===== src/rtl/johnson_decoder.sv =====
// johnson_decoder
//   Decodes a WIDTH-bit Johnson (twisted-ring) count into its state number,
//   checks legality, and tracks whether successive valid samples step through
//   the sequence in order. Results are registered; latency is one clock.
//
// Parameters
//   WIDTH       Johnson code width (>= 2); the ring has 2*WIDTH states
//   SHIFT_LEFT  1: ring shifts left, inverted MSB enters at bit 0
//               0: ring shifts right, inverted LSB enters at the MSB
//
// Ports
//   clk         clock, rising edge
//   reset       asynchronous active-high reset
//   in_valid    code is sampled this cycle
//   code        Johnson-coded count to decode
//   clear       synchronous clear of tracker state, seq_err and counters
//   out_valid   result registers were updated by the previous edge
//   index       decoded state number 0..2*WIDTH-1 (0 when illegal)
//   legal       sampled code is a ring state
//   step_ok     sample is the successor of the previous legal sample
//   locked      tracker holds a reference sample
//   seq_err     sticky step/legality error flag
//   err_count   saturating error count
//   wrap_count  modulo-256 count of last-state -> state-0 transitions
module johnson_decoder #(
   parameter int WIDTH      = 4,
   parameter bit SHIFT_LEFT = 1'b1,
   localparam int IW        = $clog2(2*WIDTH)
) (
   input  logic          clk,
   input  logic          reset,
   input  logic          in_valid,
   input  logic [WIDTH-1:0] code,
   input  logic          clear,
   output logic          out_valid,
   output logic [IW-1:0] index,
   output logic          legal,
   output logic          step_ok,
   output logic          locked,
   output logic          seq_err,
   output logic [7:0]    err_count,
   output logic [7:0]    wrap_count
);

   localparam logic [0:0]    IDLE  = 1'b0;
   localparam logic [0:0]    TRACK = 1'b1;
   localparam logic [IW-1:0] LAST  = IW'(2*WIDTH-1);

   logic [0:0]    state;
   logic [IW-1:0] prev;

   // One ring step in the configured direction.
   function automatic logic [WIDTH-1:0] ring_next(input logic [WIDTH-1:0] s);
      if (SHIFT_LEFT) return {s[WIDTH-2:0], ~s[WIDTH-1]};
      else            return {~s[0], s[WIDTH-1:1]};
   endfunction

   // Walk the ring from state 0 and match the code against every state;
   // a hit yields both legality and the index in one structure.
   logic          hit;
   logic [IW-1:0] dec;
   logic [WIDTH-1:0] walk;

   always_comb begin
      hit  = 1'b0;
      dec  = '0;
      walk = '0;
      for (int k = 0; k < 2*WIDTH; k++) begin
         if (code == walk) begin
            hit = 1'b1;
            dec = IW'(k);
         end
         walk = ring_next(walk);
      end
   end

   // clear in the same cycle as a sample makes that sample behave as an
   // IDLE-state sample against zeroed counters, so build the "base" view here.
   logic          track_eff;
   logic [7:0]    err_base, wrap_base, err_inc;
   logic [IW-1:0] succ;

   assign track_eff = (state == TRACK) && !clear;
   assign err_base  = clear ? 8'd0 : err_count;
   assign wrap_base = clear ? 8'd0 : wrap_count;
   assign err_inc   = (err_base == 8'hFF) ? 8'hFF : err_base + 8'd1;
   assign succ      = (prev == LAST) ? '0 : prev + IW'(1);
   assign locked    = (state == TRACK);

   always_ff @(posedge clk or posedge reset) begin
      if (reset) begin
         state      <= IDLE;
         prev       <= '0;
         out_valid  <= 1'b0;
         index      <= '0;
         legal      <= 1'b0;
         step_ok    <= 1'b0;
         seq_err    <= 1'b0;
         err_count  <= 8'd0;
         wrap_count <= 8'd0;
      end else begin
         out_valid <= in_valid;
         if (clear) begin
            state      <= IDLE;
            seq_err    <= 1'b0;
            err_count  <= 8'd0;
            wrap_count <= 8'd0;
         end
         // Sample handling below overrides the clear where both apply.
         if (in_valid) begin
            if (hit) begin
               index <= dec;
               legal <= 1'b1;
               prev  <= dec;
               state <= TRACK;
               if (track_eff && dec == succ) begin
                  step_ok <= 1'b1;
                  if (prev == LAST) wrap_count <= wrap_base + 8'd1;
               end else begin
                  step_ok <= 1'b0;
                  if (track_eff) begin
                     seq_err   <= 1'b1;
                     err_count <= err_inc;
                  end
               end
            end else begin
               index     <= '0;
               legal     <= 1'b0;
               step_ok   <= 1'b0;
               seq_err   <= 1'b1;
               err_count <= err_inc;
               state     <= IDLE;
            end
         end
      end
   end

endmodule

===== config.mk =====
export PLATFORM = asap7
export DESIGN_NAME = johnson_decoder
export DESIGN_NICKNAME = d
export VERILOG_FILES = /design/src/rtl/johnson_decoder.sv
export SDC_FILE = /design/constraint.sdc
export NUM_CORES = 1
export LEC_CHECK = 0
export BUFFER_PORTS_ARGS = -buffer_cell BUFx2_ASAP7_75t_R
export CAP_MARGIN = 10
export CORE_UTILIZATION = 57
export CORNER = TC
export CTS_CLUSTER_DIAMETER = 50
export DETAILED_ROUTE_END_ITERATION = 8
export GPL_TIMING_DRIVEN = 0
export HOLD_SLACK_MARGIN = 8.0
export PLACE_DENSITY = 0.84
export SETUP_SLACK_MARGIN = 40.0
export SKIP_CTS_REPAIR_TIMING = 1
export SYNTH_ARGS = -nofsm -noshare
export SYNTH_HDL_FRONTEND = slang
export SYNTH_SLANG_ARGS = --single-unit

===== constraint.sdc =====
# times in ps, capacitances in fF
create_clock -name clk -period 430 [get_ports clk]
set_clock_uncertainty 10 [all_clocks]
set_input_delay 64.5 -clock clk [delete_from_list [all_inputs] [get_ports clk]]
set_output_delay 64.5 -clock clk [all_outputs]
set_load 2 [all_outputs]

==> results.sh, run 1 <==
export IMPL_setup_violations=0
export IMPL_path_class="flip-flop to flip-flop"
export IMPL_dp_cells=283
export IMPL_drive_above_1_share=0.3125
export IMPL_report_final_slew_viol_count=0
export IMPL_diodes=0
export IMPL_synth_area_leaders="DFFASRHQNx1, INVx1, NOR2x1"
export IMPL_pwr_share_clk=0.229
export IMPL_required_ps=456
export IMPL_die_w_um=8.572
export IMPL_avgSynthCellArea_um2=0.1368
export IMPL_status="finished clean"
export IMPL_vias=1750
export IMPL_num_rows=24
export IMPL_startpoint_type="flip-flop"
export IMPL_cts_root_buf="BUFx2"
export IMPL_ys_seq_elements=27
export IMPL_grt_pass1_wl_um=686
export IMPL_drt_first_pass_iters=3
export IMPL_ys_warnings_count=1
export IMPL_crit_fanout=7
export IMPL_wl_per_cell_um=1.406
export IMPL_grt_max_degree=28
export IMPL_dpl_hpwl_um=320.9
export IMPL_port_buffers=29
export IMPL_io_pins=32
export IMPL_vdd_drop_max_uv=1586
export IMPL_cap_violations=0
export IMPL_dieArea_um2=73.48
export IMPL_clock_latency_ps=54
export IMPL_routed_wl_um=405
export IMPL_fin_crit_ps=375.8
export IMPL_cts_max_path_buffers=2
export IMPL_min_delay_path_class="input port to flip-flop"
export IMPL_netlist_area_um2=24.63
export IMPL_period_share=0.8741
export IMPL_synth_cell_type_count=30
export IMPL_cp_end_kind="flip-flop"
export IMPL_hold_viol=0
export IMPL_htree_levels=1
export IMPL_combPwrFrac=0.365
export IMPL_setup_tns_final_ps=0
export IMPL_tritoncts="done"
export IMPL_max_freq_mhz=2661
export IMPL_critPathArrivalTime_ps=402
export IMPL_power_switching_w=0.00005456
export IMPL_rsz0062_at_grt="false"
export IMPL_core_um2=42.34
export IMPL_tightest_slew_ps=223.7
export IMPL_routed_via_density=6.076
export IMPL_max_slew_margin_rel=0.3011
export IMPL_start_util=0.5816
export IMPL_clock_sinks=27
export IMPL_layout_cells_non_filler=288
export IMPL_p_int_w=0.00008680
export IMPL_grt_use_total=0.07009
export IMPL_p_seq_frac=0.406
export IMPL_clk_pin_slew_worst_paths_ps=49
export IMPL_drc=0
export IMPL_total_leakage_power_nw=20.75
export IMPL_swShare=0.3859
export IMPL_synth_top_area_frac=0.4156
export IMPL_synth_top_area_cell="DFFASRHQNx1"
export IMPL_dpl_cell_area_um2=29.28
export IMPL_ant_nets=0
export IMPL_final_area_um2=29.66
export IMPL_ys_seq_area_frac=0.4156
export IMPL_area_growth_synth_to_final_pct=20.42
export IMPL_first_global_vias=1608
export IMPL_cts_buffers=3
export IMPL_die_y_um=8.572
export IMPL_grt_overflow=0
export IMPL_power_density_mw_per_mm2=4768
export IMPL_fin_util=0.7004
export IMPL_gp_congestion=0.5063
export IMPL_nets=249
export IMPL_first_iter_violations=53
export IMPL_syn_inst=180
==> area by class of cell <==
| type | instances | area, µm² |
|---|---|---|
| Buffer | 8 | 0.7436 |
| Inverter | 30 | 1.312 |
| Timing Repair Buffer | 30 | 2.187 |
| Clock buffer | 3 | 0.2187 |
| Fill cell | 252 | 12.68 |
| Sequential cell | 27 | 10.24 |
| Tie cell | 27 | 1.181 |
| Tap cell | 48 | 1.400 |
| Multi-Input combinational cell | 114 | 12.29 |
| Clock inverter | 1 | 0.08748 |
==> registers in the layout, summed over array words and instances (netlist names) <==
signal / count
locked: 1
seq_err: 1
out_valid: 1
err_count: 8
step_ok: 1
legal: 1
wrap_count: 8
prev: 3
index: 3
==> metrics by stage <==
stage | setup slack [ps] | total power [W] | hold WS, ps
6_report | 54.15 | 0.0001414 | 10.69
4_1_cts | 55.75 | 0.0001417 | -6.422
3_3_place_gp | 65.37 | 0.0001102 | 47.04
5_1_grt | 44.12 | 0.0001463 | 8.875
2_1_floorplan | 77.68 | 0.0001027 | 43.97
3_5_place_dp | 62.91 | 0.0001109 | 47.24
==> worst max-delay path, stage by stage (launching register included) <==
cell	delay, ps
DFFASRHQNx1	69
BUFx6f	25
OR3x1	36
AND2x2	30
XNOR2x2	29
AND4x1	38
AND4x1	34
BUFx3	25
AND3x1	35
XNOR2x1	24
==> metal layers <==
layer / routed length [µm] / GRT usage
M2: 151 / 0.1547
M3: 209 / 0.1451
M4: 29 / 0.01591
M5: 14 / 0.02414
M6: 0 / 0
M7: 0 / 0
==> placed cells by master, fill, tap and decap left out, types with 6 or more instances in the layout <==
cell type	count
INVx1	30
OA21x2	7
DFFASRHQNx1	27
NAND2x1	8
OAI21x1	7
OR2x2	10
NOR2x1	14
OR3x1	8
AND2x2	6
AO32x1	7
BUFx2	38
AO21x1	11
TIEHIx1	27
==> synthesized netlist by cell type <==
library cell,count
AO22x1,1
AO21x1,11
OR5x1,2
XNOR2x2,5
XOR2x1,1
TIEHIx1,1
OAI22x1,1
DFFASRHQNx1,27
OR4x1,3
AO32x1,7
BUFx2,5
BUFx6f,2
XOR2x2,3
AND3x1,4
XNOR2x1,3
AOI211x1,4
OA21x2,7
BUFx3,1
OAI21x1,7
NOR3x1,1
INVx1,30
OR3x1,8
AND5x1,1
NAND2x1,8
OA211x2,2
AND2x2,6
AO221x1,2
AND4x1,3
OR2x2,10
NOR2x1,14
==> path summary, 6_finish.rpt <==
kind                            slack, ps  startpoint             to  cells after the start
max in group asynchronous             320       reset        prev[2]                      2
worst max register to register         54     prev[0]  wrap_count[4]                      9
min in group asynchronous              51       reset   err_count[4]                      2
worst min-delay path                   11    in_valid      out_valid                      2
worst max-delay path                   54     prev[0]  wrap_count[4]                      9
worst min register to register         45     step_ok        step_ok                      1
==> power by group through the flow <==
stage / Clock, W / Sequential, W / Combinational (W)
after CTS: 0.0000327 / 0.0000574 / 0.0000517
after detailed placement: 0 / 0.0000593 / 0.0000516
after floorplan: 0 / 0.0000588 / 0.0000439
after global routing: 0.0000343 / 0.0000578 / 0.0000542
after global placement: 0 / 0.0000592 / 0.0000511
final: 0.0000324 / 0.0000574 / 0.0000516
==> logic make-up after synthesis <==
kind of cell	count (synthesis)	share of synthesized area
AO/OA/AOI/OAI	42	0.1954
XOR/XNOR	12	0.08052
buffers and inverters	38	0.08348
flip-flops	27	0.4156
other	1	0.001776
AND/OR/NAND/NOR	60	0.2232
Power figures use the tool's default switching activity.
==> inputs of run 2 (changes only) <==
- CORE_ASPECT_RATIO: unset -> 0.6
==> results.sh, run 2 (same netlist as run 1, synthesis figures left out) <==
export IMPL_diodes=0
export IMPL_io_pins=32
export IMPL_area_growth_synth_to_final_pct=19.00
export IMPL_crit_fanout=7
export IMPL_grt_use_total=0.07566
export IMPL_first_global_vias=1625
export IMPL_tightest_slew_ps=228.6
export IMPL_max_freq_mhz=2677
export IMPL_gp_congestion=0.5134
export IMPL_crit_path_frequent_cell="AND4x1"
export IMPL_clock_sinks=27
export IMPL_vias=1781
export IMPL_hold_viol=0
export IMPL_dp_cells=271
export IMPL_r2r_setup_slack_ps=56
export IMPL_whs_endpoint="out_valid"
export IMPL_start_util=0.6015
export IMPL_die_w_um=10.49
export IMPL_grt_max_degree=28
export IMPL_total_leakage_power_nw=20.75
export IMPL_ant_nets=0
export IMPL_num_rows=18
export IMPL_report_final_slew_viol_count=0
export IMPL_htree_levels=1
export IMPL_whs_ps=11.25
export IMPL_reg_top3="err_count (8), wrap_count (8)"
export IMPL_status="finished clean"
export IMPL_max_slew_margin_rel=0.2857
export IMPL_whs_path_depth=2
export IMPL_final_seq_area_um2=10.24
export IMPL_clk_pin_slew_worst_paths_ps=49
export IMPL_wl_per_cell_um=1.605
export IMPL_clock_latency_ps=53
export IMPL_nets=249
export IMPL_path_class="flip-flop to flip-flop"
export IMPL_worstReg2RegStart="prev[0]"
export IMPL_min_delay_path_class="input port to flip-flop"
export IMPL_tritoncts="done"
export IMPL_cts_root_buf="BUFx2"
export IMPL_dieArea_um2=74.35
export IMPL_cap_violations=0
export IMPL_routed_via_density=6.453
export IMPL_setup_tns_final_ps=0
export IMPL_min_from="in_valid"
export IMPL_grt_pass1_wl_um=734
export IMPL_rsz0062_at_grt="false"
export IMPL_drive_above_1_share=0.3125
export IMPL_cp_top_family="simple AND/OR/NAND/NOR gates"
export IMPL_critPathArrivalTime_ps=401
export IMPL_worst_path_buf_inv=2
export IMPL_fillers=256
export IMPL_fin_crit_ps=373.6
export IMPL_dpl_hpwl_um=351
export IMPL_drt_first_pass_iters=4
export IMPL_cpMaxStageDelayCell="DFFASRHQNx1"
export IMPL_cts_buffers=3
export IMPL_port_buffers=29
export IMPL_final_cell_mix="BUFx2, INVx1, DFFASRHQNx1, TIEHIx1, NOR2x1"
export IMPL_r2r_cells=9
export IMPL_r2r_end="wrap_count[4]"
export IMPL_crit_chain="BUFx6f > OR3x1 > AND2x2 > XNOR2x2 > AND4x1 > AND4x1 > BUFx3 > AND3x1 > XNOR2x1"
export IMPL_cp_end_kind="flip-flop"
export IMPL_layout_cells_non_filler=276
export IMPL_routed_wl_um=443
export IMPL_core_um2=40.94
export IMPL_first_iter_violations=41
export IMPL_cpPeakStageDelay_ps=69
export IMPL_vdd_drop_max_uv=1526
export IMPL_period_share=0.8688
export IMPL_final_common_cell="BUFx2"
export IMPL_cts_max_path_buffers=2
export IMPL_required_ps=457
export IMPL_startpoint_type="flip-flop"
export IMPL_power_density_mw_per_mm2=4831
export IMPL_die_y_um=7.091
export IMPL_drc=0
export IMPL_multi_input_area_um2=12.29
export IMPL_setup_violations=0
export IMPL_grt_overflow=0
==> run 2: worst register-to-register path, stage delays in order (launching register included) <==
cell and delay [ps]:
DFFASRHQNx1 69, BUFx6f 26, OR3x1 38, AND2x2 31, XNOR2x2 30, AND4x1 39, AND4x1 34, BUFx3 25
AND3x1 35, XNOR2x1 24
==> run 2: report_power, final <==
part	leakage (nW)	internal (W)	total (W)	switching [W]
Clock	0.307	0.00000846	0.0000316	0.0000231
Sequential	4.15	0.0000533	0.0000575	0.00000422
Combinational	16.3	0.0000250	0.0000525	0.0000274
Total	20.8	0.0000868	0.000142	0.0000548
==> run 2: per-layer routing <==
| metal | vias to the layer above | wire (µm) | global-route usage |
|---|---|---|---|
| M1 | 690 | - | - |
| M2 | 939 | 177 | 0.1871 |
| M3 | 137 | 200 | 0.1425 |
| M4 | 15 | 56 | 0.02989 |
| M5 | 0 | 9 | 0.01176 |
| M6 | 0 | 0 | 0 |
| M7 | - | 0 | 0 |
==> run 2: stage by stage <==
step	utilization	total power, W	area [µm²]	worst slack [ps]
after global routing	0.7158	0.0001473	29.31	47.45
after detailed placement	0.7066	0.0001114	28.93	62.12
final	0.7158	0.0001416	29.31	56.40
after floorplan	-	0.0001027	25.76	77.68
after global placement	0.7066	0.0001105	28.93	65.69
after CTS	0.7140	0.0001418	29.23	57.61
==> run 2: how the worst max path moves through the flow <==
stage / from / cells past startpoint / slack (ps) / end
2_1_floorplan: prev[0] / 9 / 78 / wrap_count[4]
3_3_place_gp: code[1] / 9 / 66 / wrap_count[4]
3_5_place_dp: prev[0] / 9 / 62 / wrap_count[4]
4_1_cts: prev[0] / 9 / 58 / wrap_count[4]
5_1_grt: prev[0] / 9 / 47 / wrap_count[4]
6_report: prev[0] / 9 / 56 / wrap_count[4]
==> run 2: area by class of cell <==
type	count	area share
clock buffers	3	0.007463
well taps	36	0.03582
repair buffers	30	0.07463
tie cells	27	0.04030
multi-input cells	114	0.4194
flip-flops and latches	27	0.3493
clock inverters	1	0.002985
inverters	30	0.04478
plain buffers	8	0.02537
==> inputs of run 3 (changes only) <==
- ABC_AREA: unset -> 1
- CORE_UTILIZATION: 57 -> 59
==> results.sh, run 3 <==
export IMPL_status="finished clean"
export IMPL_first_global_vias=2294
export IMPL_drive_above_1_share=0.3056
export IMPL_crit_path_frequent_cell="XOR2x2"
export IMPL_period_share=0.7989
export IMPL_core_um2=55.42
export IMPL_final_cell_mix="INVx1, NAND2x1, BUFx2, NOR2x1"
export IMPL_min_from="in_valid"
export IMPL_first_iter_violations=23
export IMPL_whs_path_depth=2
export IMPL_tightest_slew_ps=237.6
export IMPL_cts_max_path_buffers=2
export IMPL_ys_async_sr_fraction=1.000
export IMPL_synth_cell_type_count=28
export IMPL_die_y_um=7.900
export IMPL_final_common_cell="INVx1"
export IMPL_fin_crit_ps=343.5
export IMPL_setup_violations=0
export IMPL_drt_first_pass_iters=3
export IMPL_area_growth_synth_to_final_pct=13.93
export IMPL_vias=2391
export IMPL_grt_use_total=0.08466
export IMPL_routed_via_density=6.309
export IMPL_report_final_slew_viol_count=0
export IMPL_htree_levels=1
export IMPL_rsz0062_at_grt="false"
export IMPL_yosys_top_cells_count="INVx1, NAND2x1, NOR2x1, DFFASRHQNx1, AOI21x1"
export IMPL_nets=346
export IMPL_cts_buffers=3
export IMPL_crit_fanout=10
export IMPL_diodes=0
export IMPL_num_rows=21
export IMPL_dieArea_um2=93.48
export IMPL_avgSynthCellArea_um2=0.1231
export IMPL_cap_violations=0
export IMPL_r2r_cells=9
export IMPL_synth_top_area_frac=0.2990
export IMPL_grt_max_degree=28
export IMPL_port_buffers=28
export IMPL_cp_end_kind="flip-flop"
export IMPL_wl_per_cell_um=1.594
export IMPL_vdd_drop_max_uv=2542
export IMPL_clk_pin_slew_worst_paths_ps=47
export IMPL_die_w_um=11.83
export IMPL_clock_latency_ps=53
export IMPL_max_slew_margin_rel=0.2573
export IMPL_yosysMostFrequentCell="INVx1"
export IMPL_max_freq_mhz=2911
export IMPL_synth_area_leaders="DFFASRHQNx1, NAND2x1, NOR2x1"
export IMPL_grt_overflow=0
export IMPL_io_pins=32
export IMPL_routed_wl_um=604
export IMPL_hold_viol=0
export IMPL_cts_root_buf="BUFx2"
export IMPL_power_density_mw_per_mm2=4385
export IMPL_grt_pass1_wl_mm=1.020
export IMPL_ys_warnings_count=1
export IMPL_r2r_end="wrap_count[1]"
export IMPL_setup_tns_final_ps=0
export IMPL_layout_cells_non_filler=379
export IMPL_cpPeakStageDelay_ps=89
export IMPL_whs_endpoint="out_valid"
export IMPL_yosys_most_used_dff="DFFASRHQNx1"
export IMPL_required_ps=459
export IMPL_synth_top_area_cell="DFFASRHQNx1"
export IMPL_total_leakage_power_nw=28.51
export IMPL_reg_top3="err_count (8), wrap_count (8)"
export IMPL_cpMaxStageDelayCell="DFFASRHQNx1"
export IMPL_start_util=0.6177
export IMPL_critPathArrivalTime_ps=373
export IMPL_gp_congestion=0.5087
export IMPL_syn_inst=278
export IMPL_crit_chain="NOR2x1 > XOR2x2 > XOR2x2 > NAND2x2 > INVx2 > NAND2x2 > BUFx12f > NOR2x1 > XOR2x2"
export IMPL_ys_seq_area_frac=0.2990
export IMPL_dp_cells=374
export IMPL_tritoncts="done"
export IMPL_r2r_setup_slack_ps=86
export IMPL_drc=0
export IMPL_worstReg2RegStart="prev[0]"
export IMPL_ys_seq_elements=27
export IMPL_clock_sinks=27
export IMPL_startpoint_type="flip-flop"
export IMPL_ant_nets=0
export IMPL_path_class="flip-flop to flip-flop"
export IMPL_min_delay_path_class="input port to flip-flop"
export IMPL_netlist_area_um2=34.23
export IMPL_dpl_hpwl_um=481.1
-- run 3: cell count changes after synthesis, moves of 10 or more --
| cell | delta |
|---|---|
| AND2x2 | +13 |
| AOI21x1 | +25 |
| INVx1 | +13 |
| NAND2x1 | +31 |
| NOR2x1 | +21 |
| OR2x2 | -10 |
-- run 3: cell type report --
type / count / area (µm²)
well taps: 42 / 1.225
tie cells: 27 / 1.181
plain buffers: 10 / 1.283
multi-input cells: 192 / 20.48
inverters: 48 / 2.187
flip-flops and latches: 27 / 10.24
fillers: 308 / 16.42
repair buffers: 29 / 2.114
clock buffers: 4 / 0.2916
-- run 3: critical path: cells and delay by family (launching register included) --
family	cells	cell delay [ps]
buffers and inverters	2	42
AND/OR/NAND/NOR	4	85
flip-flops	1	89
XOR/XNOR	3	100
-- run 3: power by group --
part           switching [W]  internal [W]  leakage, nW
clock network      0.0000228    0.00000955        0.273
logic              0.0000453     0.0000311         24.0
registers         0.00000467     0.0000576         4.28
-- run 3: worst max path at each step --
stage,from,end,slack (ps),depth (start not counted)
global placement,code[2],wrap_count[1],82,11
detailed placement,code[2],wrap_count[1],80,11
finish,prev[0],wrap_count[1],86,9
CTS,prev[0],wrap_count[1],87,9
global route,prev[0],wrap_count[1],79,9
floorplan,code[1],wrap_count[3],105,13
-- run 3: cell families (layout without fill, tap and decap cells) --
| group | after synthesis | count (layout) | synth area share |
|---|---|---|---|
| and+or+nand+nor | 120 | 120 | 0.3509 |
| AOI/OAI and AO/OA | 59 | 59 | 0.1865 |
| buffers and inverters | 58 | 91 | 0.1014 |
| DFF | 27 | 27 | 0.2990 |
| xor gates and xnor gates | 13 | 13 | 0.06090 |
| other | 1 | 27 | 0.001278 |
-- run 3: metrics by stage --
step / cell area [µm²] / worst slack [ps] / total power [W] / utilization / hold slack (ps)
6_report: 39.00 / 86.49 / 0.0001710 / 0.7038 / 12.35
5_1_grt: 39.00 / 79.47 / 0.0001769 / 0.7038 / 9.010
4_1_cts: 38.93 / 86.84 / 0.0001710 / 0.7024 / -4.675
3_5_place_dp: 38.64 / 80.17 / 0.0001403 / 0.6972 / 46.99
3_3_place_gp: 38.64 / 82.09 / 0.0001392 / 0.6972 / 46.41
2_1_floorplan: 35.37 / 105.3 / 0.0001288 / - / 44.12
-- run 3: metal layers --
layer / wire, µm / GRT usage / up-vias
M1: - / - / 943
M5: 12 / 0.01570 / 0
M3: 277 / 0.1665 / 116
M4: 57 / 0.02649 / 18
M7: 0 / 0 / -
M6: 0 / 0 / 0
M2: 256 / 0.2036 / 1314
